**config.mk**
```make
export PLATFORM = asap7
export DESIGN_NAME = piso_shift_tx
export DESIGN_NICKNAME = d
export VERILOG_FILES = /design/src/rtl/piso_shift_tx.sv
export SDC_FILE = /design/constraint.sdc
export NUM_CORES = 1
export LEC_CHECK = 0
export ABC_CLOCK_PERIOD_IN_PS = 310
export BUFFER_PORTS_ARGS = -buffer_cell BUFx4_ASAP7_75t_R
export CAP_MARGIN = 20
export CORE_MARGIN = 0.5
export CORE_UTILIZATION = 47
export CORNER = WC
export CTS_CLUSTER_DIAMETER = 5
export DETAILED_ROUTE_END_ITERATION = 16
export MAX_ROUTING_LAYER = M5
export PLACE_DENSITY = 0.83
export SLEW_MARGIN = 15
export SYNTH_ARGS = -nofsm -noshare
export SYNTH_HDL_FRONTEND = slang
export SYNTH_SLANG_ARGS = --single-unit
```
**constraint.sdc**
```tcl
# times in ps, capacitances in fF
create_clock -name clk -period 310 [get_ports clk]
set_clock_uncertainty 20 [all_clocks]
set_input_delay 93 -clock clk [delete_from_list [all_inputs] [get_ports clk]]
set_output_delay 93 -clock clk [all_outputs]
set_load 5 [all_outputs]
```
**src/rtl/piso_shift_tx.sv**
```systemverilog
// rtl/piso_shift_tx.sv - parallel-in serial-out transmitter with valid/ready word input
module piso_shift_tx #(
    parameter int DATA_W    = 8,
    parameter bit MSB_FIRST = 1'b1
) (
    input  logic              clk,
    input  logic              rst,
    input  logic [DATA_W-1:0] in_data,
    input  logic              in_valid,
    output logic              in_ready,
    input  logic              shift_en,
    output logic              ser_out,
    output logic              ser_valid,
    output logic              ser_last,
    output logic              busy
);

    localparam int              CW   = $clog2(DATA_W);
    localparam logic [CW-1:0]   LAST = CW'(DATA_W - 1);

    typedef enum logic {
        IDLE  = 1'b0,
        SHIFT = 1'b1
    } state_t;

    state_t            state;
    state_t            state_nx;
    logic [DATA_W-1:0] shreg;
    logic [DATA_W-1:0] shreg_nx;
    logic [CW-1:0]     cnt;
    logic [CW-1:0]     cnt_nx;
    logic              take;
    logic              frame_nx;
    logic              ser_out_nx;
    logic              ser_last_nx;

    // A new word is accepted when idle, or on the final bit of a frame that is advancing,
    // so consecutive frames run without a gap.
    assign in_ready = (state == IDLE) | ((state == SHIFT) & (cnt == LAST) & shift_en);
    assign take     = in_valid & in_ready;

    // State, shift register, counter and registered serial outputs; reset wins over all.
    always_ff @(posedge clk) begin
        if (rst) begin
            state     <= IDLE;
            shreg     <= '0;
            cnt       <= '0;
            ser_out   <= 1'b0;
            ser_valid <= 1'b0;
            ser_last  <= 1'b0;
            busy      <= 1'b0;
        end else begin
            state     <= state_nx;
            shreg     <= shreg_nx;
            cnt       <= cnt_nx;
            ser_out   <= ser_out_nx;
            ser_valid <= frame_nx;
            ser_last  <= ser_last_nx;
            busy      <= frame_nx;
        end
    end

    // Next-state logic: load on handshake, advance one bit per enabled cycle, end or chain.
    always_comb begin
        state_nx = state;
        shreg_nx = shreg;
        cnt_nx   = cnt;
        case (state)
            IDLE: begin
                if (take) begin
                    state_nx = SHIFT;
                    shreg_nx = in_data;
                    cnt_nx   = '0;
                end
            end
            SHIFT: begin
                if (shift_en) begin
                    if (cnt == LAST) begin
                        cnt_nx = '0;
                        if (take) begin
                            shreg_nx = in_data;
                        end else begin
                            state_nx = IDLE;
                            shreg_nx = '0;
                        end
                    end else begin
                        cnt_nx   = cnt + 1'b1;
                        shreg_nx = MSB_FIRST ? (shreg << 1) : (shreg >> 1);
                    end
                end
            end
            default: begin
                state_nx = IDLE;
                shreg_nx = '0;
                cnt_nx   = '0;
            end
        endcase
    end

    // Output decode from next-state values so the serial outputs come straight from flops.
    always_comb begin
        frame_nx    = (state_nx == SHIFT);
        ser_out_nx  = frame_nx & (MSB_FIRST ? shreg_nx[DATA_W-1] : shreg_nx[0]);
        ser_last_nx = frame_nx & (cnt_nx == LAST);
    end

endmodule
```
---- Word level (Yosys, flattened, before mapping) ----
Index checks and enable logic that the tools add are counted.
storage, ports and cells
  register bits ........................... 14
  input port bits ......................... 12
  output and inout port bits .............. 5
  word-level logic and storage cells ...... 32
operators by class
  add/sub/neg operators ................... 1
  equal/unequal tests ..................... 4
  mux-type cells .......................... 13
  bitwise gates (word level) .............. 7
  reductions and logical operators ........ 1
operators by type and width
  cell                   number
  $mux W8                4
  $pmux W8 S2            1
  $mux W3                3
  $eq A3 B3 Y1 const B   2
  $pmux W3 S2            1
  $and A1 B1 Y1          5
  $ne A2 B2 Y1 const B   2
  $add A3 B1 Y3 const B  1
  $mux W1                3
  $pmux W1 S2            1
  $reduce_and A2 Y1      1
  $not A1 Y1             1
  $or A1 B1 Y1           1

---- Depth between registers and ports, before layout ----
Gate-level depths: netlist of the first run.
  depth after elaboration ................. 10
  depth in mapped cells ................... 6

---- Worst setup path before layout of the first run ----
No wires, ideal clock.
  path type ............................... reg-to-reg
  from .................................... reg cnt[0]
  to ...................................... reg shreg[7]
  arrival time ............................ 314.5 ps
  slack ................................... -52.8 ps
  cell stages (with the launch flop) ...... 6
  cells stage by stage .................... DFFHQNx1 -> BUFx6f -> OR3x2 -> OAI21x1 -> AND3x1 -> OA21x2
between the ends
  word-level cells in the longest chain between the ends .. 9
RTL lines
  item                           line  RTL
  from (decl)                    30    logic [CW-1:0] cnt;
  from (signal assigned)         55    cnt <= cnt_nx;
  $eq A3 B3 Y1 *                 39    assign in_ready = (state == IDLE) | ((state == SHIFT) & (cnt == LAST) & shift_en);
  $and A1 B1 Y1 * (2 in series)  39
  $or A1 B1 Y1 *                 39
  net in_ready                   10    output logic in_ready,
  $and A1 B1 Y1 *                40    assign take = in_valid & in_ready;
  $mux W8                        80    if (take) begin
  $mux W8                        78    if (cnt == LAST) begin
  $mux W8                        77    if (shift_en) begin
  $pmux W8 S2 *                  68    case (state)
  to (signal assigned)           54    shreg <= shreg_nx;
  to (decl)                      28    logic [DATA_W-1:0] shreg;
Mark *: on every way through the listed nets, which the timed path passes. The rest lies on a longest branch. The select of a mux whose other input is x is not followed.
A chain may end at the register's enable or synchronous reset.

---- Worst setup path after layout of the first run ----
  from .................................... reg cnt[1]
  to ...................................... out in_ready
between the ends
  word-level cells in the longest chain between the ends .. 4
RTL lines
  item                         line
  $eq A3 B3 Y1                 39
  $and A1 B1 Y1 (2 in series)  39
  $or A1 B1 Y1                 39
  to (decl)                    10
Every way passes these cells.

==> impl_metrics.json, run 1 <==
{
  "status": "complete, but fails checks",
  "violations": "negative setup slack",
  "cts_tree": "built",
  "yosys_warnings": 1,
  "synth_seq_area_share": 0.3314,
  "grt_pass1_wl_um": 426,
  "dieArea_um2": 37.44,
  "dp_hpwl_um": 192.2,
  "hold_violations": 0,
  "switchingPower_mw": 0.02942,
  "cts-htree-levels": 1,
  "drive_gt1_frac": 0.5625,
  "root_buffer": "BUFx2",
  "setup_slack_ps": -84.39,
  "dieWidth_um": 6.119,
  "period_minus_slack_ps": 394.4,
  "drc": 0,
  "yosys.area_share.adder": 0,
  "use_m4": 0.02133,
  "fill_cells": 109,
  "syn_to_final_growth_pct": 49.35,
  "power_leakage_nw": 261.8,
  "tightest_slew_ps": 57.03,
  "ys_ff_latch": 14,
  "start_util": 0.4994,
  "p_int_mw": 0.07520,
  "io_pins": 17,
  "switching_share": 0.2805,
  "grt-busiest-layer": "M2",
  "first_iter_violations": 6,
  "clk_latency_ps": 65,
  "gp_congestion": 0.5256,
  "cp.required_ps": 197,
  "synth_top_cell_area_share": 0.3314,
  "drv_slew": 0,
  "cp.arrival_ps": 281,
  "crit_path_start_kind": "register",
  "use_m2": 0.2127,
  "cts.clk_slew.worst_paths_ps": 45,
  "end_kind": "output port",
  "detail_route.wl_per_cell_um": 1.489,
  "grt_pass1_vias": 1028,
  "dr.pass1.iters": 3,
  "netlist_area_um2": 12.32,
  "period_share": 1.272,
  "synthesis.nets": 116,
  "cts.sinks": 14,
  "max_stage_delay_ps": 89,
  "p_seq_frac": 0.439,
  "synth_area_leaders": "DFFHQNx1 33%, OA21x2 9.9%, AO32x1 8.5%",
  "irDropWorstVdd_mv": 2.240,
  "async_reset_ff_frac": 0,
  "grtUsageTotal": 0.1235,
  "cp_max_fo": 2,
  "pwr-share-comb": 0.302,
  "ys_types": 23,
  "syn_inst": 104,
  "powerDensity_nw_per_um2": 5700,
  "synthSimpleGateAreaFrac": 0.2722,
  "postRouteAntennaNets": 0,
  "port_buffers": 16,
  "num_vias": 1094,
  "setup_viol": 15,
  "grt_start_max_net_pins": 11,
  "m3_usage": 0.1931,
  "fmax_mhz": 2536,
  "multiInputGateArea_um2": 7.232,
  "diodes": 0,
  "power_mw": 0.1049,
  "synth_area_leader_cell": "DFFHQNx1",
  "p_clk_frac": 0.258,
  "rsz0062_at_grt": "yes",
  "vias_per_cell": 6.078,
  "cts_buffers": 3,
  "cp_slowest_cell": "DFFHQNx1",
  "path_cells": "OR3x2 > OAI21x1 > BUFx6f",
  "max-slew-margin-rel": 0.8218,
  "drv_cap": 0,
  "synth_comb_area_leader": "compound AO/OA/AOI/OAI gates",
  "path_class": "register to output port",
  "core_area_um2": 24.67,
  "synth_area_per_cell_um2": 0.1185,
  "whs_ps": 20.94,
  "synth-xor-area-share": 0,
  "synth_common_cells": "14 x DFFHQNx1, 13 x INVx1, 12 x OA21x2, 11 x AND3x1, 9 x AO32x1",
  "clockBufferDepth": 2,
  "nets": 157,
  "overflow": 0,
  "synth_compound_area_frac": 0.2805,
  "hp-class": "input pin to register",
  "synth_flop_cell": "DFFHQNx1",
  "num_rows": 18,
  "synth.most_common_cell": "DFFHQNx1",
  "fp.dieH_um": 6.119,
  "wl_um": 268,
  "final-seq-area_um2": 4.082
}
worst paths after layout:
path                                       startpoint               endpoint  cells past startpoint  slack (ps)
worst max-delay path                cnt[1]$_SDFF_PP0_               in_ready                      3         -84
worst min-delay path                              rst      cnt[1]$_SDFF_PP0_                      2          21
worst max register to register      cnt[1]$_SDFF_PP0_    shreg[7]$_SDFF_PP0_                      6         -50
worst min register to register  shreg[0]$_SDFFE_PP0P_  shreg[0]$_SDFFE_PP0P_                      3         102
power by group through the flow:
| stage | Clock [mW] | Sequential, mW | Combinational (mW) |
|---|---|---|---|
| floorplan | 0 | 0.0476 | 0.0189 |
| global placement | 0 | 0.0477 | 0.0253 |
| detailed placement | 0 | 0.0477 | 0.0256 |
| CTS | 0.0264 | 0.0461 | 0.0289 |
| global route | 0.0282 | 0.0462 | 0.0328 |
| finish | 0.0271 | 0.0461 | 0.0317 |
cell type report:
cell class              instances  share of cell area
inverters                      14             0.03803
repair buffers                 45              0.2718
flip-flops and latches         14              0.2219
clock buffers                   4             0.01823
multi-input cells              67              0.3930
well taps                      36             0.05705
state kept, by name, summed over array words and instances, names as in the netlist:
| register | cells |
|---|---|
| shreg | 8 |
| cnt | 3 |
| ser_last | 1 |
| ser_out | 1 |
| state | 1 |
cell usage in the layout, fill, tap and decap left out, types with 2 or more instances in the layout:
master and count:
AO32x1 9, INVx1 11, AO21x1 4, BUFx4f 2, BUFx4 11, NAND2x1 4
BUFx6f 9, NAND2x2 2, AND2x2 3, BUFx3 9, BUFx12f 3, BUFx2 15
OAI21x1 2, OR3x1 2, AND3x1 9, OA21x2 12, OA211x2 3, NOR2x1 5
DFFHQNx1 14
worst max-delay path: cells and delay by family, from the launching register on:
family | cells | cell delay [ps]
flops | 1 | 89
simple gates | 1 | 62
buf+inv | 1 | 36
compound gates | 1 | 28
logic make-up (layout without fill, tap and decap cells):
kind of cell,count (synthesis),in the layout
buffers and inverters,23,63
flip-flops,14,14
AND/OR/NAND/NOR,35,35
AO/OA/AOI/OAI,32,32
what timing repair did:
action                     4_1_cts  5_1_grt
cloned                           0        0
gates resized for setup         26       20
setup endpoints to repair       16       18
pin swaps                        7       10
setup buffers                    7        5
hold buffers                     0        0
metal layers:
metal | up-vias | wire (µm)
M7 | - | 0
M6 | 0 | 0
M5 | 0 | 8
M4 | 13 | 25
M3 | 71 | 139
M2 | 567 | 95
M1 | 443 | -
metrics by stage:
stage            util  instance area (µm²)  setup WS, ps  std cells  setup TNS, ps
2_1_floorplan       -                12.73        -52.44        104         -210.4
3_3_place_gp   0.6572                16.21        -30.40        169         -376.9
3_5_place_dp   0.6572                16.21        -32.38        169         -396.4
4_1_cts        0.7163                17.67        -81.71        179         -743.9
5_1_grt        0.7459                18.40        -92.07        180         -739.7
6_report       0.7459                18.40        -84.39        180         -591.7
(Power assumes the default switching activity.)
==> run 2: changes to the inputs <==
--- a/config.mk
+++ b/config.mk
@@ -7,5 +7,5 @@
 export LEC_CHECK = 0
 export ABC_CLOCK_PERIOD_IN_PS = 310
-export BUFFER_PORTS_ARGS = -buffer_cell BUFx4_ASAP7_75t_R
+export BUFFER_PORTS_ARGS = -buffer_cell BUFx2_ASAP7_75t_R
 export CAP_MARGIN = 20
 export CORE_MARGIN = 0.5
==> constraint.sdc (replaced) <==
# times in ps, capacitances in fF
create_clock -name clk -period 310 [get_ports clk]
set_clock_uncertainty 20 [all_clocks]
set_input_delay 15.5 -clock clk [delete_from_list [all_inputs] [get_ports clk]]
set_output_delay 15.5 -clock clk [all_outputs]
set_load 5 [all_outputs]
==> run 2 against run 1 <==
The flow still finishes with violations (negative setup slack); critical path type is now register to register; via count rose by 5.3%; core utilization fell by 3.0 points; clock-buffer cell count did not move; worst hold slack got worse by 21 ps; critical path depth rose by 3; routed wire length rose by 4.1%; global-route usage rose by 0.098 points; largest power group unchanged.
==> impl_metrics.json, run 2 (synthesized netlist as in run 1, its figures left out) <==
{
  "hold_path_end": "shreg[1]$_SDFFE_PP0P_",
  "grt_pass1_vias": 1089,
  "cp.arrival_ps": 366,
  "num_rows": 18,
  "largest_reg_flops": 8,
  "cts.clk_slew.worst_paths_ps": 43,
  "vias_per_cell": 6.330,
  "setup_slack_ps": -24.25,
  "cts_tree": "built",
  "fmax_mhz": 2992,
  "path_class": "register to register",
  "dieArea_um2": 37.44,
  "worstHoldStart": "in_data[1]",
  "rsz0062_at_grt": "yes",
  "crit_path_start_kind": "register",
  "reg_top3": "shreg (8), cnt (3)",
  "setup_viol": 13,
  "final_common_cell": "BUFx2",
  "postRouteAntennaNets": 0,
  "rr_worst_depth": 6,
  "cp.required_ps": 341,
  "core_area_um2": 24.67,
  "wl_m4_um": 28,
  "cts_buffers": 3,
  "fp.dieH_um": 6.119,
  "power_mw": 0.1014,
  "fill_cells": 128,
  "cts-htree-levels": 1,
  "irDropWorstVdd_mv": 2.727,
  "syn_to_final_growth_pct": 43.31,
  "period_share": 1.078,
  "dr.pass1.iters": 2,
  "cts.sinks": 14,
  "start_util": 0.4994,
  "r2r_slack_ps": -24,
  "power_leakage_nw": 238.8,
  "io_pins": 17,
  "cp_max_fo": 5,
  "port_buffers": 16,
  "final_cell_mix": "30 x BUFx2, 14 x DFFHQNx1, 12 x OA21x2, 11 x INVx1, 10 x BUFx3",
  "clockBufferDepth": 2,
  "num_vias": 1152,
  "nets": 159,
  "detail_route.wl_per_cell_um": 1.533,
  "powerDensity_nw_per_um2": 5740,
  "wl_um": 279,
  "dp_cells": 166,
  "r2r-start": "state$_SDFF_PP0_",
  "final_cells": 182,
  "gp_congestion": 0.5117,
  "m3_length_um": 142,
  "grt_pass1_wl_um": 434,
  "dieWidth_um": 6.119,
  "clk_latency_ps": 65,
  "root_buffer": "BUFx2",
  "drive_gt1_frac": 0.5616,
  "period_minus_slack_ps": 334.2,
  "first_iter_violations": 32,
  "drc": 0,
  "dp_hpwl_um": 196.1,
  "tightest_slew_ps": 59.53,
  "grtUsageTotal": 0.1245,
  "pre_cts_ws_ps": -14.42,
  "overflow": 0,
  "min_path_cells": 3,
  "hp-class": "input pin to register",
  "wl_m2_um": 101,
  "max-slew-margin-rel": 0.8140,
  "violations": "negative setup slack",
  "r2r_end": "shreg[4]$_SDFFE_PP0P_",
  "grt_start_max_net_pins": 11,
  "diodes": 0,
  "drv_slew": 0,
  "hold_violations": 0,
  "largest-register": "shreg",
  "drv_cap": 0,
  "post-route-util": 0.7157,
  "status": "complete, but fails checks",
  "finalSetupTns_ps": -159.7,
  "end_kind": "register"
}
[run 2: what timing repair did]
action,4_1_cts,5_1_grt
gates resized for setup,24,10
setup endpoints to repair,14,16
hold endpoints to repair,5,1
hold buffers,6,1
pin swaps,13,7
setup buffers,6,0
[run 2: area by class of cell]
cell class	count	area, µm²	area share
multi-input cells	67	7.115	0.4030
repair buffers	47	4.418	0.2502
flip-flops and latches	14	4.082	0.2312
well taps	36	1.050	0.05945
inverters	14	0.6561	0.03716
clock buffers	4	0.3353	0.01899
[run 2: per-layer routing]
layer,share of wire,track usage
M6,0,-
M7,0,-
M4,0.10,0.02607
M2,0.36,0.2066
M3,0.51,0.2004
M5,0.025,0.03171
[run 2: worst max path at each step]
stage | from | endpoint | slack (ps) | cells past startpoint
2_1_floorplan | cnt[0]$_SDFF_PP0_ | shreg[7]$_SDFF_PP0_ | -52 | 5
3_5_place_dp | state$_SDFF_PP0_ | ser_last$_SDFF_PP0_ | -14 | 5
3_3_place_gp | state$_SDFF_PP0_ | ser_last$_SDFF_PP0_ | -10 | 5
5_1_grt | state$_SDFF_PP0_ | shreg[4]$_SDFFE_PP0P_ | -29 | 6
4_1_cts | state$_SDFF_PP0_ | shreg[1]$_SDFFE_PP0P_ | -16 | 6
6_report | state$_SDFF_PP0_ | shreg[4]$_SDFFE_PP0P_ | -24 | 6
[run 2: metrics by stage]
step / instance area [µm²] / hold slack, ps
floorplan: 12.52 / -13.18
global placement: 15.40 / 13.87
detailed placement: 15.40 / 15.07
CTS: 17.16 / 0.03969
global route: 17.66 / 0.1925
finish: 17.66 / 0.3574
[run 2: report_power, final]
part / leakage, nW / switching (mW) / internal [mW]
clock network: 4.71 / 0.0146 / 0.0123
registers: 37.8 / 0.00133 / 0.0448
logic: 196 / 0.0129 / 0.0152
total: 239 / 0.0289 / 0.0722
[run 2: critical path, cell delays in order (launching register included)]
cell and delay [ps]:
DFFHQNx1 95, BUFx3 45, BUFx2 40, NOR2x1 22, AND3x1 40, AO21x1 26
OA21x2 31
==> run 3: changes to the inputs <==
SKIP_LAST_GASP = 1   (was not set)
==> run 3 against run 2 <==
Largest power group unchanged; combinational power is essentially flat; core utilization shrank 0.30 points; cell count unchanged; critical endpoint unchanged; the run still ends with negative setup slack unresolved; clock-buffer cell count did not move.
==> impl_metrics.json, run 3 (synthesized netlist as in run 1, its figures left out) <==
{
  "port_buffers": 16,
  "switchingPower_mw": 0.02868,
  "cts-htree-levels": 1,
  "rsz0062_at_grt": "yes",
  "clockBufferDepth": 2,
  "dieArea_um2": 37.44,
  "wl_m2_um": 97,
  "cts_tree": "built",
  "cts.sinks": 14,
  "powerDensity_nw_per_um2": 5749,
  "violations": "negative setup slack",
  "power_leakage_nw": 235.9,
  "drc": 0,
  "drive_gt1_frac": 0.5616,
  "p_clk_frac": 0.266,
  "clk_latency_ps": 65,
  "overflow": 0,
  "r2r_slack_ps": -25,
  "dp_hpwl_um": 196.1,
  "rr_worst_depth": 6,
  "reg_top3": "shreg (8), cnt (3)",
  "grt_pass1_vias": 1077,
  "largest_reg_flops": 8,
  "io_pins": 17,
  "period_share": 1.079,
  "root_buffer": "BUFx2",
  "detail_route.wl_per_cell_um": 1.522,
  "dr.pass1.iters": 3,
  "cp_max_fo": 5,
  "fp.dieH_um": 6.119,
  "final_cells": 182,
  "postRouteAntennaNets": 0,
  "hp-class": "input pin to register",
  "m3_length_um": 142,
  "wl_um": 277,
  "cts_buffers": 3,
  "syn_to_final_growth_pct": 42.72,
  "core_area_um2": 24.67,
  "post-route-util": 0.7128,
  "max-slew-margin-rel": 0.8135,
  "pwr-share-comb": 0.278,
  "end_kind": "register",
  "final_common_cell": "BUFx2",
  "finalSetupTns_ps": -164.5,
  "crit_path_start_kind": "register",
  "grtUsageTotal": 0.1234,
  "start_util": 0.4994,
  "final_area_um2": 17.58,
  "fmax_mhz": 2988,
  "dieWidth_um": 6.119,
  "grt_pass1_wl_um": 430,
  "setup_viol": 13,
  "path_class": "register to register",
  "vias_per_cell": 6.236,
  "dp_cells": 166,
  "p_seq_frac": 0.456,
  "irDropWorstVdd_mv": 2.707,
  "setup_slack_ps": -24.62,
  "first_iter_violations": 24,
  "r2r-start": "state$_SDFF_PP0_",
  "fill_cells": 125,
  "placed_area_um2": 15.40,
  "r2r_end": "shreg[4]$_SDFFE_PP0P_",
  "final-seq-area_um2": 4.082,
  "crit_path_start": "state$_SDFF_PP0_",
  "tightest_slew_ps": 59.67,
  "gp_congestion": 0.5117,
  "wl_m4_um": 29,
  "drv_slew": 0,
  "power_mw": 0.1011,
  "p_int_mw": 0.07217,
  "cts.clk_slew.worst_paths_ps": 42,
  "diodes": 0,
  "cp.arrival_ps": 366,
  "status": "complete, but fails checks",
  "nets": 159,
  "worstSetupEndpoint": "shreg[4]$_SDFFE_PP0P_",
  "period_minus_slack_ps": 334.6,
  "switching_share": 0.2838,
  "whs_ps": 0.4796,
  "hold_violations": 0,
  "pre_cts_ws_ps": -14.42,
  "largest-register": "shreg",
  "num_vias": 1135,
  "num_rows": 18,
  "grt_start_max_net_pins": 11,
  "cp.required_ps": 341,
  "final_cell_mix": "31 x BUFx2, 14 x DFFHQNx1, 12 x OA21x2, 11 x INVx1, 10 x BUFx3",
  "multiInputGateArea_um2": 7.115,
  "drv_cap": 0
}
==> run 3: cell count changes in the layout (fill, tap and decap cells not counted) <==
cell | before | now
BUFx6f | 9 | 8
BUFx2 | 30 | 31
==> run 3: area by class of cell <==
type	count	area share
Tap cell	36	0.05970
Multi-Input combinational cell	67	0.4046
Sequential cell	14	0.2322
Clock buffer	4	0.01907
Timing Repair Buffer	47	0.2471
Inverter	14	0.03731
==> run 3: critical path, stage by stage (launching register included) <==
cell and delay [ps]:
DFFHQNx1 94, BUFx3 45, BUFx2 40, NOR2x1 23, AND3x1 41, AO21x1 26
OA21x2 31
==> run 3: how the worst min path moves through the flow <==
stage / start / to / slack, ps / depth (start not counted)
2_1_floorplan: rst / cnt[1]$_SDFF_PP0_ / -13 / 1
3_3_place_gp: rst / cnt[1]$_SDFF_PP0_ / 14 / 2
3_5_place_dp: rst / cnt[1]$_SDFF_PP0_ / 15 / 2
4_1_cts: in_data[6] / shreg[6]$_SDFFE_PP0P_ / 0.04 / 3
5_1_grt: in_data[1] / shreg[1]$_SDFFE_PP0P_ / -0.7 / 3
6_report: in_data[1] / shreg[1]$_SDFFE_PP0P_ / 0.5 / 3
==> run 3: power by group through the flow <==
| stage | clock [mW] | sequential, mW | combinational (mW) |
|---|---|---|---|
| finish | 0.0269 | 0.0461 | 0.0281 |
| global route | 0.0279 | 0.0463 | 0.0291 |
| CTS | 0.0265 | 0.0461 | 0.0261 |
| detailed placement | 0 | 0.0479 | 0.0232 |
| global placement | 0 | 0.0478 | 0.0228 |
| floorplan | 0 | 0.0476 | 0.0182 |
==> run 3: per-layer routing <==
layer,vias up,global-route usage,part of all wire
M3,74,0.1913,0.51
M1,447,-,-
M7,-,-,0
M2,601,0.2131,0.35
M5,0,0.03171,0.029
M4,13,0.02607,0.10
M6,0,-,0
==> run 3: timing repair <==
action / CTS / global route
resized for setup: 17 / 14
endpoints found under the setup margin: 14 / 15
pin swaps: 13 / 7
setup buffers: 6 / 0
cloned: 0 / 0
hold buffers: 6 / 1
hold endpoints to repair: 4 / 1
